===== config.mk =====
export PLATFORM = asap7
export DESIGN_NAME = div_iter_ctrl_flat
export DESIGN_NICKNAME = d
export VERILOG_FILES = /design/src/rtl/div_iter_ctrl_pkg.sv /design/src/rtl/div_iter_ctrl_if.sv /design/src/rtl/div_iter_ctrl_step.sv /design/src/rtl/div_iter_ctrl.sv /design/src/flat_wrapper.sv
export SDC_FILE = /design/constraint.sdc
export NUM_CORES = 1
export LEC_CHECK = 0
export BUFFER_PORTS_ARGS = -buffer_cell BUFx2_ASAP7_75t_R
export CORE_UTILIZATION = 30
export CORNER = BC
export DETAILED_ROUTE_END_ITERATION = 6
export GPL_ROUTABILITY_DRIVEN = 0
export MAX_ROUTING_LAYER = M5
export PLACE_DENSITY = 0.55
export SLEW_MARGIN = 0
export SYNTH_ARGS = -nofsm -noshare
export SYNTH_HDL_FRONTEND = slang
export SYNTH_HIERARCHICAL = 1
export SYNTH_MINIMUM_KEEP_SIZE = 0
export SYNTH_SLANG_ARGS = --single-unit
export TNS_END_PERCENT = 30

===== constraint.sdc =====
# times in ps, capacitances in fF
create_clock -name clk -period 730 [get_ports clk]
set_clock_uncertainty 15 [all_clocks]
set_input_delay 36.5 -clock clk [delete_from_list [all_inputs] [get_ports clk]]
set_output_delay 36.5 -clock clk [all_outputs]
set_load 2 [all_outputs]

===== src/rtl/div_iter_ctrl_pkg.sv =====
// Shared constants and state encoding for the iterative divide sequencer.
package div_iter_ctrl_pkg;

  localparam int DATA_BUS_WIDTH = 32;
  localparam int DIV_CNT_W      = 6;

  typedef enum logic [1:0] {
    DIV_IDLE = 2'd0,
    DIV_CALC = 2'd1,
    DIV_FIX  = 2'd2,
    DIV_DONE = 2'd3
  } div_state_e;

endpackage


===== src/rtl/div_iter_ctrl_if.sv =====
// Request/response bundle between the EX stage and the divide sequencer.
interface div_iter_ctrl_if
  import div_iter_ctrl_pkg::*;
#(
  parameter int WIDTH = DATA_BUS_WIDTH
) ();

  logic             start_i;
  logic             signed_i;
  logic [WIDTH-1:0] dividend_i;
  logic [WIDTH-1:0] divisor_i;
  logic             flush_i;
  logic             stall_o;
  logic             valid_o;
  logic [WIDTH-1:0] quotient_o;
  logic [WIDTH-1:0] remainder_o;

  modport master (
    output start_i, signed_i, dividend_i, divisor_i, flush_i,
    input  stall_o, valid_o, quotient_o, remainder_o
  );

  modport slave (
    input  start_i, signed_i, dividend_i, divisor_i, flush_i,
    output stall_o, valid_o, quotient_o, remainder_o
  );

endinterface


===== src/rtl/div_iter_ctrl_step.sv =====
// One non-restoring row: shift in the next dividend bit, then add or subtract
// the divisor depending on the sign of the incoming partial remainder.
module div_step
  import div_iter_ctrl_pkg::*;
#(
  parameter int WIDTH = DATA_BUS_WIDTH
) (
  input  logic [WIDTH:0]   p_i,
  input  logic [WIDTH-1:0] d_i,
  input  logic             bit_i,
  output logic [WIDTH:0]   p_o,
  output logic             q_o
);

  logic [WIDTH:0] p_sh;
  logic [WIDTH:0] d_ext;

  assign p_sh  = {p_i[WIDTH-1:0], bit_i};
  assign d_ext = {1'b0, d_i};
  assign p_o   = p_i[WIDTH] ? (p_sh + d_ext) : (p_sh - d_ext);
  assign q_o   = ~p_o[WIDTH];

endmodule


===== src/rtl/div_iter_ctrl.sv =====
// Multi-cycle signed/unsigned divider: magnitude non-restoring core with
// fast paths for divide-by-zero and signed overflow.
module div_iter_ctrl
  import div_iter_ctrl_pkg::*;
#(
  parameter int WIDTH = DATA_BUS_WIDTH,
  parameter int CNT_W = DIV_CNT_W
) (
  input  logic          clk,
  input  logic          rst,
  div_iter_ctrl_if.slave bus
);

  localparam logic [WIDTH-1:0] MIN_NEG  = {1'b1, {(WIDTH-1){1'b0}}};
  localparam logic [CNT_W-1:0] LAST_CNT = CNT_W'(WIDTH - 1);

  div_state_e       state_q, state_d;
  logic [CNT_W-1:0] cnt_q, cnt_d;
  logic [WIDTH:0]   p_q, p_d;
  logic [WIDTH-1:0] a_q, a_d;
  logic [WIDTH-1:0] dsr_q, dsr_d;
  logic             q_neg_q, q_neg_d;
  logic             r_neg_q, r_neg_d;
  logic [WIDTH-1:0] quotient_q, quotient_d;
  logic [WIDTH-1:0] remainder_q, remainder_d;
  logic             valid_q, valid_d;

  logic [WIDTH:0]   step_p;
  logic             step_q;
  logic             dvd_neg, dsr_neg;
  logic [WIDTH-1:0] dvd_mag, dsr_mag;
  logic [WIDTH:0]   p_fix;
  logic [WIDTH-1:0] quo_fix, rem_fix;

  // a_q starts as the dividend magnitude and fills with quotient bits from the LSB
  div_step #(.WIDTH(WIDTH)) u_step (
    .p_i   (p_q),
    .d_i   (dsr_q),
    .bit_i (a_q[WIDTH-1]),
    .p_o   (step_p),
    .q_o   (step_q)
  );

  always_comb begin
    dvd_neg = bus.signed_i & bus.dividend_i[WIDTH-1];
    dsr_neg = bus.signed_i & bus.divisor_i[WIDTH-1];
    dvd_mag = dvd_neg ? (~bus.dividend_i + 1'b1) : bus.dividend_i;
    dsr_mag = dsr_neg ? (~bus.divisor_i + 1'b1) : bus.divisor_i;

    p_fix   = p_q[WIDTH] ? (p_q + {1'b0, dsr_q}) : p_q;
    quo_fix = q_neg_q ? (~a_q + 1'b1) : a_q;
    rem_fix = r_neg_q ? (~p_fix[WIDTH-1:0] + 1'b1) : p_fix[WIDTH-1:0];
  end

  always_comb begin
    state_d     = state_q;
    cnt_d       = cnt_q;
    p_d         = p_q;
    a_d         = a_q;
    dsr_d       = dsr_q;
    q_neg_d     = q_neg_q;
    r_neg_d     = r_neg_q;
    quotient_d  = quotient_q;
    remainder_d = remainder_q;
    valid_d     = 1'b0;

    if (bus.flush_i) begin
      state_d = DIV_IDLE;
    end else begin
      case (state_q)
        DIV_IDLE: begin
          if (bus.start_i) begin
            if (bus.divisor_i == '0) begin
              state_d     = DIV_DONE;
              quotient_d  = '1;
              remainder_d = bus.dividend_i;
              valid_d     = 1'b1;
            end else if (bus.signed_i && bus.dividend_i == MIN_NEG && bus.divisor_i == '1) begin
              state_d     = DIV_DONE;
              quotient_d  = bus.dividend_i;
              remainder_d = '0;
              valid_d     = 1'b1;
            end else begin
              state_d = DIV_CALC;
              cnt_d   = '0;
              p_d     = '0;
              a_d     = dvd_mag;
              dsr_d   = dsr_mag;
              q_neg_d = dvd_neg ^ dsr_neg;
              r_neg_d = dvd_neg;
            end
          end
        end
        DIV_CALC: begin
          p_d   = step_p;
          a_d   = {a_q[WIDTH-2:0], step_q};
          cnt_d = cnt_q + 1'b1;
          if (cnt_q == LAST_CNT) begin
            state_d = DIV_FIX;
          end
        end
        DIV_FIX: begin
          quotient_d  = quo_fix;
          remainder_d = rem_fix;
          valid_d     = 1'b1;
          state_d     = DIV_DONE;
        end
        default: begin
          state_d = DIV_IDLE;
        end
      endcase
    end
  end

  always_ff @(posedge clk or posedge rst) begin
    if (rst) begin
      state_q     <= DIV_IDLE;
      cnt_q       <= '0;
      p_q         <= '0;
      a_q         <= '0;
      dsr_q       <= '0;
      q_neg_q     <= 1'b0;
      r_neg_q     <= 1'b0;
      quotient_q  <= '0;
      remainder_q <= '0;
      valid_q     <= 1'b0;
    end else begin
      state_q     <= state_d;
      cnt_q       <= cnt_d;
      p_q         <= p_d;
      a_q         <= a_d;
      dsr_q       <= dsr_d;
      q_neg_q     <= q_neg_d;
      r_neg_q     <= r_neg_d;
      quotient_q  <= quotient_d;
      remainder_q <= remainder_d;
      valid_q     <= valid_d;
    end
  end

  // Stall drops in DONE so the instruction advances together with valid_o
  assign bus.stall_o     = ((state_q == DIV_IDLE) && bus.start_i) ||
                           (state_q == DIV_CALC) || (state_q == DIV_FIX);
  assign bus.valid_o     = valid_q;
  assign bus.quotient_o  = quotient_q;
  assign bus.remainder_o = remainder_q;

endmodule

===== src/flat_wrapper.sv =====
// flat-port wrapper written by rule: the top's interface ports become plain ports
module div_iter_ctrl_flat import div_iter_ctrl_pkg::*;
#(
  parameter int WIDTH = DATA_BUS_WIDTH,
  parameter int CNT_W = DIV_CNT_W
)
  (clk, rst, bus_start_i, bus_signed_i, bus_dividend_i, bus_divisor_i, bus_flush_i, bus_stall_o, bus_valid_o, bus_quotient_o, bus_remainder_o);
  div_iter_ctrl_if #(.WIDTH(WIDTH)) bus_i ();
  input  logic clk;
  input  logic rst;
  input wire logic [$bits(bus_i.start_i)-1:0] bus_start_i;
  input wire logic [$bits(bus_i.signed_i)-1:0] bus_signed_i;
  input wire logic [$bits(bus_i.dividend_i)-1:0] bus_dividend_i;
  input wire logic [$bits(bus_i.divisor_i)-1:0] bus_divisor_i;
  input wire logic [$bits(bus_i.flush_i)-1:0] bus_flush_i;
  output wire logic [$bits(bus_i.stall_o)-1:0] bus_stall_o;
  output wire logic [$bits(bus_i.valid_o)-1:0] bus_valid_o;
  output wire logic [$bits(bus_i.quotient_o)-1:0] bus_quotient_o;
  output wire logic [$bits(bus_i.remainder_o)-1:0] bus_remainder_o;
  assign bus_i.start_i = bus_start_i;
  assign bus_i.signed_i = bus_signed_i;
  assign bus_i.dividend_i = bus_dividend_i;
  assign bus_i.divisor_i = bus_divisor_i;
  assign bus_i.flush_i = bus_flush_i;
  assign bus_stall_o = bus_i.stall_o;
  assign bus_valid_o = bus_i.valid_o;
  assign bus_quotient_o = bus_i.quotient_o;
  assign bus_remainder_o = bus_i.remainder_o;
  div_iter_ctrl #(.WIDTH(WIDTH), .CNT_W(CNT_W)) u_core (.clk(clk), .rst(rst), .bus(bus_i));
endmodule

Word-level counts from Yosys, hierarchy flattened
Cells that the tools add are included.
{"block": "totals", "reg_bits": 172, "input_bits": 69, "output_inout_bits": 66, "elab_cells": 90}
{"block": "classes", "n_addsub": 8, "n_eq_ne": 11, "muxes": 37, "bitwise_logic": 11, "n_reduce_logical": 13}
{"operator": "$mux 32", "n": 14}
{"operator": "$pmux 32 s2", "n": 3}
{"operator": "$mux 33", "n": 4}
{"operator": "$add 32x1->32 const B", "n": 4}
{"operator": "$not 32->32", "n": 4}
{"operator": "$pmux 33 s2", "n": 1}
{"operator": "$eq 32x32->1 const B", "n": 2}
{"operator": "$add 33x32->33", "n": 1}
{"operator": "$sub 33x32->33", "n": 1}
{"operator": "$add 32x32->32", "n": 1}
{"operator": "$logic_not 32->1", "n": 1}
{"operator": "$mux 6", "n": 3}
{"operator": "$pmux 6 s2", "n": 1}
{"operator": "$mux 2", "n": 5}
{"operator": "$reduce_and 5->1", "n": 2}
{"operator": "$add 6x1->6 const B", "n": 1}
{"operator": "$eq 6x5->1 const B", "n": 1}
{"operator": "$ne 2x2->1 const B", "n": 3}
{"operator": "$pmux 2 s3", "n": 1}
{"operator": "$mux 1", "n": 4}
{"operator": "$not 1->1", "n": 4}
{"operator": "$reduce_and 4->1", "n": 1}
{"operator": "$reduce_bool 2->1", "n": 2}
{"operator": "$logic_and 1x1->1", "n": 3}
{"operator": "other kinds (11)", "n": 13}

Longest topological paths before layout
Gate-level depths: netlist (run 1).
{"block": "logic_depth", "depth_word": 8, "ltp_mapped": 21, "ltp_nobuf": 17}

Cells and area by module
Netlist (run 1), hierarchy kept.
{"mod": "div_iter_ctrl", "n_inst": 1, "cells_each": 1759, "area_each_um2": 228.235, "seq_area_each_um2": 65.202}
{"mod": "div_step", "n_inst": 1, "cells_each": 571, "area_each_um2": 65.158, "seq_area_each_um2": 0.000}

Worst setup path before layout (run 1)
OpenSTA, ideal clock, no wires.
{"block": "synth_timing", "path_kind": "flip-flop to flip-flop", "startpoint": "register u_core.p_q[32]", "endpoint": "register u_core.a_q[0]", "setup_time_ps": 15.1, "arrival_time_ps": 472.3, "required_ps": 699.9, "slack_ps": 227.6, "stages_incl_launch_ff": 22, "path_buffers": 4, "period_less_slack_ps": 502.4, "cell_sequence": "DFFASRHQNx1 INVx1 BUFx2 BUFx2 BUFx2 INVx1 BUFx2 NAND2x1 XNOR2x2 FAx1 OR2x2 AO31x2 AOI221x1 OR3x1 AO21x1 AOI211x1 OAI21x1 AO221x2 XOR2x1 INVx1 OA211x2 AOI21x1"}
{"block": "synth_via", "elab_chain_len": 3}
{"element": "from (decl)", "line": "div_iter_ctrl.sv:19", "text": "logic [WIDTH:0] p_q, p_d;"}
{"element": "from (signal assigned)", "line": "div_iter_ctrl.sv:130", "text": "p_q <= p_d;"}
{"element": "$mux 33", "line": "div_iter_ctrl_step.sv:20", "text": "assign p_o = p_i[WIDTH] ? (p_sh + d_ext) : (p_sh - d_ext);"}
{"element": "$not 1->1", "line": "div_iter_ctrl_step.sv:21", "text": "assign q_o = ~p_o[WIDTH];"}
{"element": "named net u_core.step_q", "line": "div_iter_ctrl.sv:29", "text": "logic step_q;"}
{"element": "$pmux 32 s2", "line": "div_iter_ctrl.sv:70", "text": "case (state_q)"}
{"element": "to (signal assigned)", "line": "div_iter_ctrl.sv:120", "text": "a_q <= '0;"}
{"element": "to (signal assigned)", "line": "div_iter_ctrl.sv:131", "text": "a_q <= a_d;"}
{"element": "to (decl)", "line": "div_iter_ctrl.sv:20", "text": "logic [WIDTH-1:0] a_q, a_d;"}
The timed path passes the listed nets, and every way through them passes these cells.
A chain may end at the register's enable or synchronous reset.

Worst setup path in the final report (run 1)
{"block": "layout_timing", "startpoint": "input port bus_divisor_i[3]", "endpoint": "register u_core.quotient_q[5], in the netlist u_core/bus.quotient_o[5]"}
{"block": "layout_via", "elab_chain_len": 4, "elab_cells_between_ends": 8, "classes_between": "eq/ne (2); mux (3); reduce/logical (3)"}
{"element": "from (decl)", "line": "flat_wrapper.sv:14", "text": "input wire logic [$bits(bus_i.divisor_i)-1:0] bus_divisor_i;"}
{"element": "$eq 32x32->1 / $logic_not 32->1 (equally long branches)", "line": "div_iter_ctrl.sv:78, div_iter_ctrl.sv:73"}
{"element": "$logic_and 1x1->1 / $mux 32 (equally long branches)", "line": "div_iter_ctrl.sv:78, div_iter_ctrl.sv:73"}
{"element": "$ne 3x1->1 (no line) / $mux 32 (equally long branches)"}
{"element": "$reduce_and 4->1 (no line) / $pmux 32 s2 (equally long branches)"}
{"element": "to (signal assigned)", "line": "div_iter_ctrl.sv:135", "text": "quotient_q <= quotient_d;"}
{"element": "to (decl)", "line": "div_iter_ctrl.sv:24", "text": "logic [WIDTH-1:0] quotient_q, quotient_d;"}
Parallel ways exist; a longest one is shown, timed or not. The select of a mux whose other input is x is not followed.

==> out/metrics.yaml, run 1 <==
status:
  status: "complete, but fails checks"
  violations: "negative hold slack"
final_layout:
  regArea_um2: 65.20
  postLayoutCellArea_um2: 323.0
  num_antenna_cells: 0
  fillers: 4544
  fin_util_pct: 33.33
  nets: 2675
  multi_input_area_um2: 207.2
  final_common_cell: "BUFx2"
  final-instance-count-excl-fill: 2905
  layout_common_cells: "BUFx2 (234), INVx1 (186), AO21x1 (175)"
  drive_gt1_share_pct: 39.85
  synthToLayoutAreaGrowth_pct: 10.10
yosys:
  ys_ff_latch: 172
  synthDominantCellAreaShare_pct: 22.22
  synth_cell_types: 53
  yosysWarnings: 34
  synth_ff_type: "DFFASRHQNx1"
  syn_avg_cell_area_um2: 0.1259
  syn_inst: 2330
  synth.yosys.seq_area_share_pct: 22.22
  synth_area_um2: 293.4
  yosysTopAreaCell: "DFFASRHQNx1"
  synth_area_leaders: "DFFASRHQNx1 (22%), XNOR2x2 (8.5%), XOR2x2 (5.5%)"
  async_flop_share_pct: 100.0
timing:
  tightest_slew_ps: 241.0
  post-route-period-util_pct: 76.37
  setup_viol: 0
  clock.fmax_mhz: 1794
  finalHoldWorstSlack_ps: -0.02046
  slew_violations: 0
  tns_ps: 0
  rsz0062_at_grt: "no"
  min_period_ps: 557.5
  hold_viol_final: 1
  relSlewSlack_pct: 24.67
clock_network:
  h-tree-depth: 4
  ctsResizeCount: 0
  cts.clk_slew.worst_paths_ps: 12
  tritoncts: "built"
  numClockSinks: 172
  insertion_delay_ps: 72
  root_buffer: "BUFx8"
  clock_path_buffers: 2
  cts_made_buffers: 17
critical_path:
  critPathMaxFanout: 62
  path_cells: "BUFx2, BUFx2, OR5x1, OR4x1, OR5x1, OR4x2, OR4x2, OR3x1, AND2x2, OAI21x1, NAND3x2, INVx3, OA211x2, AO21x1"
  worstPathArrival_ps: 585
  r2r_slack_ps: 197
  critPathMaxStageDelay_ps: 89
  reg2reg_depth: 14
  worst_setup_path_start_kind: "input port"
  crit_type: "in2reg"
  r2r-start: "u_core/dsr_q[5]"
  r2r_end: "u_core/a_q[0]"
  endpoint_kind: "flop"
  cp.required_ps: 758
  slowest_stage: "INVx3"
floorplan:
  start_util_pct: 30.27
  io_pins: 135
  dieArea_um2: 1107
  rows: 115
  fp.dieW_um: 33.27
  die_y_um: 33.27
  core_area_um2: 969.1
routing:
  vias: 23825
  wl_m2_um: 3314
  vias_per_cell: 8.201
  wl_m3_um: 4265
  dr.pass1.iters: 4
  wl_m4_um: 655
  totalWireLength_um: 8478
  detail_route.wl_per_cell_um: 2.918
  route.antenna.remaining_nets: 0
  routed.top_layer: "M5"
  drt-initial-drc-count: 590
  drcViolationCount: 0
power_and_ir_drop:
  power.total_mw: 3.446
  peakVddDrop_mv: 3.586
  powerDensity_nw_per_um2: 10670
  leakage_nw: 199.0
hold_path:
  hp-class: "in2async"
place:
  dpl.cell_count: 2773
  portBuffers: 134
  dp_hpwl_um: 6635
  place_area_um2: 307.5
global_route:
  grt_remaining_overflow: 0
  grt_first_pass_wirelength_um: 12430
  grt_pass1_vias: 21148
  grt_max_degree: 72
  grt.total_usage_pct: 11.64
job:
  timing.max_cap.violations: 0
-- sequential cells by signal, summed over array words and instances (netlist names) --
| register | cells |
|---|---|
| u_core/bus.quotient_o | 32 |
| u_core/bus.valid_o | 1 |
| u_core/a_q | 32 |
| u_core/cnt_q | 6 |
| u_core/q_neg_q | 1 |
| u_core/state_q | 2 |
| u_core/dsr_q | 32 |
| u_core/p_q | 33 |
| u_core/bus.remainder_o | 32 |
| u_core/r_neg_q | 1 |
-- cells by family after synthesis --
group | Yosys count | synth area share, %
DFF | 172 | 22.22
other | 1 | 0.01491
and+or+nand+nor | 803 | 26.11
adders and majority gates | 43 | 1.973
xor gates and xnor gates | 264 | 14.47
buffers and inverters | 351 | 7.151
AOI/OAI and AO/OA | 696 | 28.05
-- Yosys cell counts, types with 7 or more instances --
master         n
OA21x2       143
OR2x2         50
AND2x2       126
DFFASRHQNx1  172
AO21x1       175
AOI21x1       67
OR5x1         28
OR4x1         62
AOI211x1      19
AO211x2       11
XOR2x2       101
NAND2x1      151
AND5x1        18
OAI21x1       45
OAI22x1       11
OA22x2         7
AO32x1        43
OA31x2        19
AO31x2        12
OR3x1        114
NOR3x1        17
BUFx3         16
BUFx2        137
MAJx2         41
INVx1        189
NOR2x1        70
AND4x1        62
XNOR2x2      155
NAND3x1       20
AO221x1       40
AND3x1        76
OA211x2       80
AOI22x1        8
-- timing repair --
item / in CTS / in global routing
hold buffers: 90 / 10
setup endpoints to repair: 0 / 0
hold endpoints to repair: 129 / 10
setup buffers: 0 / 0
-- routing by layer --
metal  track usage, %  vias up
M1                  -     8739
M2              20.47    13627
M3              18.70     1326
M4              2.009      133
M5              2.209        0
M6                  -        0
M7                  -        -
-- worst max-delay path by stage --
stage,from,to,depth (start not counted)
after global placement,bus_divisor_i[3],u_core/bus.remainder_o[31],13
after global routing,bus_divisor_i[3],u_core/bus.quotient_o[5],14
final,bus_divisor_i[3],u_core/bus.quotient_o[5],14
after floorplan,u_core/p_q[32],u_core/a_q[0],21
after detailed placement,bus_divisor_i[3],u_core/bus.remainder_o[31],13
after CTS,bus_divisor_i[3],u_core/bus.remainder_o[31],14
-- critical path: cells and delay by family --
kind | cells | cell delay (ps)
AND/OR/NAND/NOR | 8 | 318
buffers and inverters | 3 | 115
AO/OA/AOI/OAI | 3 | 56
-- stage by stage --
step | hold WS [ps] | worst slack, ps
after floorplan | 17.15 | 227.6
final | -0.02046 | 172.5
after CTS | 0.05609 | 188.5
after detailed placement | 24.27 | 136.2
after global placement | 24.39 | 139.8
after global routing | 0.001672 | 165.0
-- power breakdown --
group | internal [mW] | switching, mW
Combinational | 1.25 | 1.23
Sequential | 0.387 | 0.153
Clock | 0.243 | 0.183
Total | 1.87 | 1.57
-- final cells by class --
cell class,instances,area share (%)
Inverter,190,2.600
Sequential cell,172,20.19
Clock inverter,13,0.7673
Timing Repair Buffer,245,5.597
Clock buffer,19,1.769
Multi-Input combinational cell,1806,64.15
Tap cell,288,2.600
Tie cell,172,2.329
(Power assumes the default switching activity.)
==> run 2, diff against run 1 <==
--- a/config.mk
+++ b/config.mk
@@ -5,6 +5,7 @@
 export SDC_FILE = /design/constraint.sdc
 export NUM_CORES = 1
 export LEC_CHECK = 0
+export ABC_AREA = 1
 export BUFFER_PORTS_ARGS = -buffer_cell BUFx2_ASAP7_75t_R
 export CORE_UTILIZATION = 30
 export CORNER = BC
==> constraint.sdc (replaced) <==
# times in ps, capacitances in fF
create_clock -name clk -period 585 [get_ports clk]
set_clock_uncertainty 15 [all_clocks]
set_input_delay 29.25 -clock clk [delete_from_list [all_inputs] [get_ports clk]]
set_output_delay 29.25 -clock clk [all_outputs]
set_load 2 [all_outputs]
==> out/metrics.yaml, run 2 <==
yosys:
  yosysMostFrequentCell: "INVx1"  # unchanged
  synth_cell_types: 46  # was 53
  yosysWarnings: 34  # unchanged
  syn_inst: 2828  # was 2330
  ys_ff_latch: 172  # unchanged
  yosysTopAreaCell: "DFFASRHQNx1"  # unchanged
  async_flop_share_pct: 100.0  # unchanged
  synth_ff_type: "DFFASRHQNx1"  # unchanged
  synth_area_um2: 316.9  # was 293.4 um2
  synth.yosys.seq_area_share_pct: 20.57  # was 22.22%
  syn_avg_cell_area_um2: 0.1121  # was 0.1259 um2
  synthDominantCellAreaShare_pct: 20.57  # was 22.22%
  synthTopCellsByCount: "INVx1 (455), NOR2x1 (380), NAND2x1 (324)"  # was INVx1 (189), AO21x1 (175), DFFASRHQNx1 (172)
  synth_area_leaders: "DFFASRHQNx1 (21%), NOR2x1 (10%), NAND2x1 (8.9%)"  # was DFFASRHQNx1 (22%), XNOR2x2 (8.5%), XOR2x2 (5.5%)
timing:
  clock.fmax_mhz: 1995
  relSlewSlack_pct: 27.25  # was 24.67%
  tightest_slew_ps: 232.8  # was 241.0 ps
  tns_ps: 0  # unchanged
  min_period_ps: 501.2
  rsz0062_at_grt: "no"  # unchanged
  post-route-period-util_pct: 85.68
  slew_violations: 0  # unchanged
  setup_viol: 0  # unchanged
  hold_viol_final: 0  # was 1
routing:
  drt-initial-drc-count: 356  # was 590
  vias_per_cell: 7.047  # was 8.201
  drcViolationCount: 0  # unchanged
  vias: 24631  # was 23825
  detail_route.wl_per_cell_um: 2.514  # was 2.918 um
  dr.pass1.iters: 4  # unchanged
  route.antenna.remaining_nets: 0  # unchanged
  totalWireLength_um: 8785  # was 8478 um
clock_network:
  numClockSinks: 172  # unchanged
  clock_path_buffers: 2  # unchanged
  post-cts-setup-buffers: 0  # unchanged
  h-tree-depth: 4  # unchanged
  cts.clk_slew.worst_paths_ps: 12  # about the same
  root_buffer: "BUFx8"  # unchanged
  cts_made_buffers: 17  # unchanged
  ctsResizeCount: 0  # unchanged
  insertion_delay_ps: 70  # was 72 ps
  tritoncts: "built"  # unchanged
  hold_buffers: 116  # was 90
power_and_ir_drop:
  powerDensity_nw_per_um2: 16950  # was 10670 nW/um2
  leakage_nw: 205.6  # was 199.0 nW
  power.total_mw: 5.995  # was 3.446 mW
  peakVddDrop_mv: 5.855  # was 3.586 mV
global_route:
  grt_max_degree: 77  # was 72
  grt_pass1_vias: 22095  # was 21148
  grt.total_usage_pct: 11.53  # was 11.64%
  grt_remaining_overflow: 0  # unchanged
  grt_first_pass_wirelength_um: 13040  # was 12430 um
critical_path:
  crit_type: "reg2reg"  # was in2reg
  cp.required_ps: 614  # was 758 ps
  worstPathArrival_ps: 531  # was 585 ps
  worst_setup_path_start_kind: "flop"  # was input port
  endpoint_kind: "flop"  # unchanged
  critPathMaxFanout: 26  # was 62
place:
  place_area_um2: 336.3  # was 307.5 um2
  portBuffers: 134  # unchanged
  dp_hpwl_um: 7181  # was 6635 um
floorplan:
  rows: 120  # was 115
  core_area_um2: 1052  # was 969.1 um2
  dieArea_um2: 1190  # was 1107 um2
  start_util_pct: 30.14  # was 30.27%
  io_pins: 135  # unchanged
  die_y_um: 34.50  # was 33.27 um
  fp.dieW_um: 34.50  # was 33.27 um
final_layout:
  largest-register: "u_core/p_q"  # unchanged
  synthToLayoutAreaGrowth_pct: 11.61  # was 10.10%
  largest_register_ffs: 33  # unchanged
  drive_gt1_share_pct: 24.23  # was 39.85%
  nets: 3252  # was 2675
  postLayoutCellArea_um2: 353.7  # was 323.0 um2
  final_common_cell: "INVx1"  # was BUFx2
  num_antenna_cells: 0  # unchanged
  layout_common_cells: "INVx1 (453), NOR2x1 (380), NAND2x1 (324)"  # was BUFx2 (234), INVx1 (186), AO21x1 (175)
hold_path:
  hp-class: "in2async"  # unchanged
status:
  status: "complete, no violations"  # was complete, but fails checks
job:
  timing.max_cap.violations: 0  # unchanged
run 2: changes by cell type after synthesis, sizes merged, moves of 59 or more:
cell	change
INV	+279
OA21	-106
BUF	-59
AOI21	+126
NAND2	+193
XNOR2	-110
OR3	-106
NOR2	+324
OAI21	+193
OA211	-73
run 2: metal layers:
layer	GRT usage [%]	wire (um)	vias to the layer above
M1	-	-	9577
M2	22.04	3801	13997
M3	18.06	4331	961
M4	1.332	524	96
M5	1.516	128	0
M6	-	0	0
M7	-	0	-
run 2: area by class of cell:
class | instances | area [um2]
fill | 5377 | 697.8
multi-input combinational | 2084 | 222.7
sequential | 172 | 65.20
inverter | 469 | 20.81
timing repair buffer | 265 | 19.81
tap | 301 | 8.777
tie | 172 | 7.523
clock buffer | 19 | 5.774
clock inverter | 13 | 3.120
run 2: per-stage QoR:
stage / utilization (%) / hold slack [ps] / worst slack (ps) / instances
after floorplan: - / 8.828 / 96.08 / 2999
after global placement: 31.98 / 23.33 / 100.9 / 3346
after detailed placement: 31.98 / 23.57 / 98.16 / 3346
after CTS: 33.63 / 0.05893 / 92.61 / 3494
after global routing: 33.64 / 0.3124 / 58.47 / 3495
final: 33.64 / 1.925 / 83.80 / 3495
run 2: cells by family after synthesis:
| family | Yosys count | synth area share [%] |
|---|---|---|
| adder cells (fa/ha/maj) | 8 | 0.3772 |
| XOR/XNOR | 199 | 10.07 |
| flip-flops | 172 | 20.57 |
| buffers and inverters | 571 | 9.141 |
| AND/OR/NAND/NOR | 1100 | 33.04 |
| AO/OA/AOI/OAI | 777 | 26.79 |
| other | 1 | 0.01380 |
run 2: final timing paths:
check / from / to / slack [ps] / cells after the start
max: u_core/p_q[32] / u_core/a_q[0] / 84 / 18
min: rst / u_core/p_q[31] / 2 / 5
max reg2reg: u_core/p_q[32] / u_core/a_q[0] / 84 / 18
min reg2reg: u_core/bus.quotient_o[4] / u_core/bus.quotient_o[4] / 24 / 1
max in group asynchronous: rst / u_core/bus.remainder_o[6] / 407 / 6
min in group clk: bus_divisor_i[9] / u_core/dsr_q[9] / 4 / 5
run 2: where the power goes:
part           switching, mW  leakage (nW)  internal [mW]
logic                   2.66           179           1.85
clock network          0.238          7.19          0.308
registers              0.252          19.3          0.678
total                   3.15           206           2.84
run 2: critical path: stages, from the launching register on:
cell and delay, ps:
DFFASRHQNx1 50, INVx4 21, INVx2 66, AOI21x1 53, NAND3x1 45, NOR2x1 15, OAI21x1 20, AND2x2 24
NAND2x1 13, NOR2x1 18, NAND2x1 12, INVx1 11, OAI21x1 13, NOR2x1 15, OAI21x1 9, NAND2x1 16
AO21x1 15, AND3x1 18, AO21x1 12
==> run 3, diff against run 2 <==
==> constraint.sdc (replaced) <==
# times in ps, capacitances in fF
create_clock -name clk -period 490 [get_ports clk]
set_clock_uncertainty 15 [all_clocks]
set_input_delay 24.5 -clock clk [delete_from_list [all_inputs] [get_ports clk]]
set_output_delay 24.5 -clock clk [all_outputs]
set_load 2 [all_outputs]
==> out/metrics.yaml, run 3 (same netlist as run 2, synthesis figures left out) <==
global_route:
  grt_pass1_vias: 21938  # was 22095
  grt_max_degree: 70  # was 77
  grt_first_pass_wirelength_um: 13010  # was 13040 um
  grt_remaining_overflow: 0  # unchanged
  grt.total_usage_pct: 11.53  # about the same
critical_path:
  endpoint_kind: "flop"  # unchanged
  critical_path.top_delay_family: "simple AND/OR/NAND/NOR gates"  # unchanged
  worstPathArrival_ps: 508  # was 531 ps
  cp.required_ps: 523  # was 614 ps
  r2r_slack_ps: 15  # was 84 ps
  worst_setup_path_start_kind: "flop"  # unchanged
  critPathMaxStageDelay_ps: 54  # was 66 ps
  path_cells: "INVx1, NOR2x2, NAND2x1, NOR2x1, AOI21x1, NOR2x2, NAND2x1, XOR2x2, XOR2x2, NAND2x1, NOR2x1, NAND2x2, NOR2x1, NOR2x1, NAND3x1, NAND2x1, AO21x1, AND3x1, AO21x1"  # was INVx4, INVx2, AOI21x1, NAND3x1, NOR2x1, OAI21x1, AND2x2, NAND2x1, NOR2x1, NAND2x1, INVx1, OAI21x1, NOR2x1, OAI21x1, NAND2x1, AO21x1, AND3x1, AO21x1
  r2r-start: "u_core/dsr_q[0]"  # was u_core/p_q[32]
  path_buf_inv: 1  # was 3
  slowest_stage: "DFFASRHQNx1"  # was INVx2
  worstSetupStartpoint: "u_core/dsr_q[0]"  # was u_core/p_q[32]
  crit_type: "reg2reg"  # unchanged
  critPathMaxFanout: 7  # was 26
final_layout:
  nets: 3284  # was 3252
  num_antenna_cells: 0  # unchanged
  regArea_um2: 65.20  # unchanged
  fillers: 5435  # was 5377
  largest-register: "u_core/p_q"  # unchanged
  multi_input_area_um2: 222.7  # unchanged
  largest_register_ffs: 33  # unchanged
  final_common_cell: "INVx1"  # unchanged
  layout_common_cells: "INVx1 (453), NOR2x1 (380), NAND2x1 (324)"  # unchanged
  fin_util_pct: 33.83  # was 33.64%
  drive_gt1_share_pct: 24.98  # was 24.23%
  synthToLayoutAreaGrowth_pct: 12.25  # was 11.61%
timing:
  relSlewSlack_pct: 33.91  # was 27.25%
  clock.fmax_mhz: 2105  # was 1995 MHz
  min_period_ps: 475.2  # was 501.2 ps
  tightest_slew_ps: 211.5  # was 232.8 ps
  hold_viol_final: 0  # unchanged
  slew_violations: 0  # unchanged
  tns_ps: 0  # unchanged
  post-route-period-util_pct: 96.97  # was 85.68%
  setup_viol: 0  # unchanged
  rsz0062_at_grt: "no"  # unchanged
clock_network:
  cts.clk_slew.worst_paths_ps: 17  # was 12 ps
  h-tree-depth: 4  # unchanged
  root_buffer: "BUFx8"  # unchanged
  clock_path_buffers: 2  # unchanged
  cts_made_buffers: 17  # unchanged
  insertion_delay_ps: 67  # was 70 ps
  post-cts-setup-buffers: 0  # unchanged
  numClockSinks: 172  # unchanged
  tritoncts: "built"  # unchanged
routing:
  detail_route.wl_per_cell_um: 2.500  # was 2.514 um
  route.antenna.remaining_nets: 0  # unchanged
  drt-initial-drc-count: 368  # was 356
  vias_per_cell: 7.021  # was 7.047
  totalWireLength_um: 8817  # was 8785 um
  dr.pass1.iters: 5  # was 4
  drcViolationCount: 0  # unchanged
  vias: 24764  # was 24631
power_and_ir_drop:
  peakVddDrop_mv: 5.494  # was 5.855 mV
  powerDensity_nw_per_um2: 20100  # was 16950 nW/um2
  leakage_nw: 207.6  # was 205.6 nW
floorplan:
  rows: 120  # unchanged
  die_y_um: 34.50  # unchanged
  dieArea_um2: 1190  # unchanged
  io_pins: 135  # unchanged
  fp.dieW_um: 34.50  # unchanged
  core_area_um2: 1052  # unchanged
  start_util_pct: 30.14  # unchanged
status:
  status: "complete, no violations"  # unchanged
place:
  portBuffers: 134  # unchanged
  dp_hpwl_um: 7137  # was 7181 um
hold_path:
  hold_start: "bus_dividend_i[28]"
  hp-class: "in2reg"  # was in2async
job:
  timing.max_cap.violations: 0  # unchanged
## run 3: changes by cell type in the layout (fill, tap and decap cells not counted), moves of 2 or more
cell / previous run / this run
BUFx12: 2 / 0
BUFx2: 251 / 271
BUFx3: 9 / 19
BUFx6f: 5 / 7
BUFx8: 1 / 3
CKINVDCx8: 4 / 2
INVx4: 2 / 4
## run 3: metal layers
layer | global-route usage (%) | share of wire, % | wire (um) | vias to the layer above
M6 | - | 0 | 0 | 0
M5 | 1.150 | 1.1 | 96 | 0
M2 | 22.30 | 44 | 3872 | 14013
M1 | - | - | - | 9641
M7 | - | 0 | 0 | -
M4 | 1.431 | 5.9 | 516 | 90
M3 | 18.03 | 49 | 4331 | 1020
## run 3: cell type report
class	count	share of cell area [%]
clock buffers	19	1.590
clock inverters	13	0.7377
inverters	469	5.848
multi-input cells	2084	62.61
flip-flops and latches	172	18.33
well taps	301	2.467
tie cells	172	2.115
repair buffers	297	6.307
## run 3: report_power, final
group | leakage, nW | total, mW | switching, mW | internal, mW
logic | 181 | 5.43 | 3.21 | 2.21
registers | 19.3 | 1.09 | 0.278 | 0.810
clock network | 6.86 | 0.635 | 0.281 | 0.354
total | 208 | 7.15 | 3.77 | 3.38
## run 3: timing repair
| item | in CTS | in global routing |
|---|---|---|
| setup endpoints to repair | 0 | 0 |
| hold endpoints to repair | 166 | 0 |
| resized for setup | 0 | 0 |
| hold buffers | 137 | 0 |
## run 3: worst min-delay path: cells and delay by family
kind                   cells  cell delay, ps
buffers and inverters      3              41
AOI/OAI and AO/OA          2              19
and+or+nand+nor            1              15
## run 3: worst paths after layout
path	to	depth (start not counted)
min reg2reg	u_core/bus.quotient_o[5]	1
max in group asynchronous	u_core/bus.remainder_o[7]	7
max	u_core/a_q[0]	19
min	u_core/a_q[28]	6
max reg2reg	u_core/a_q[0]	19
min in group asynchronous	u_core/p_q[20]	6
## run 3: through the flow
step                      worst slack [ps]  std cells  power (mW)  hold slack, ps  cell area, um2
final                                14.84       3527       7.149           5.448           355.8
after global routing                 3.435       3527       7.428           2.926           355.8
after CTS                            18.91       3527       7.150         0.07418           355.8
after detailed placement             26.11       3358       6.481           23.42           337.5
after global placement               28.61       3358       6.478           23.32           337.5
after floorplan                      1.077       2999       5.855           4.078           324.4
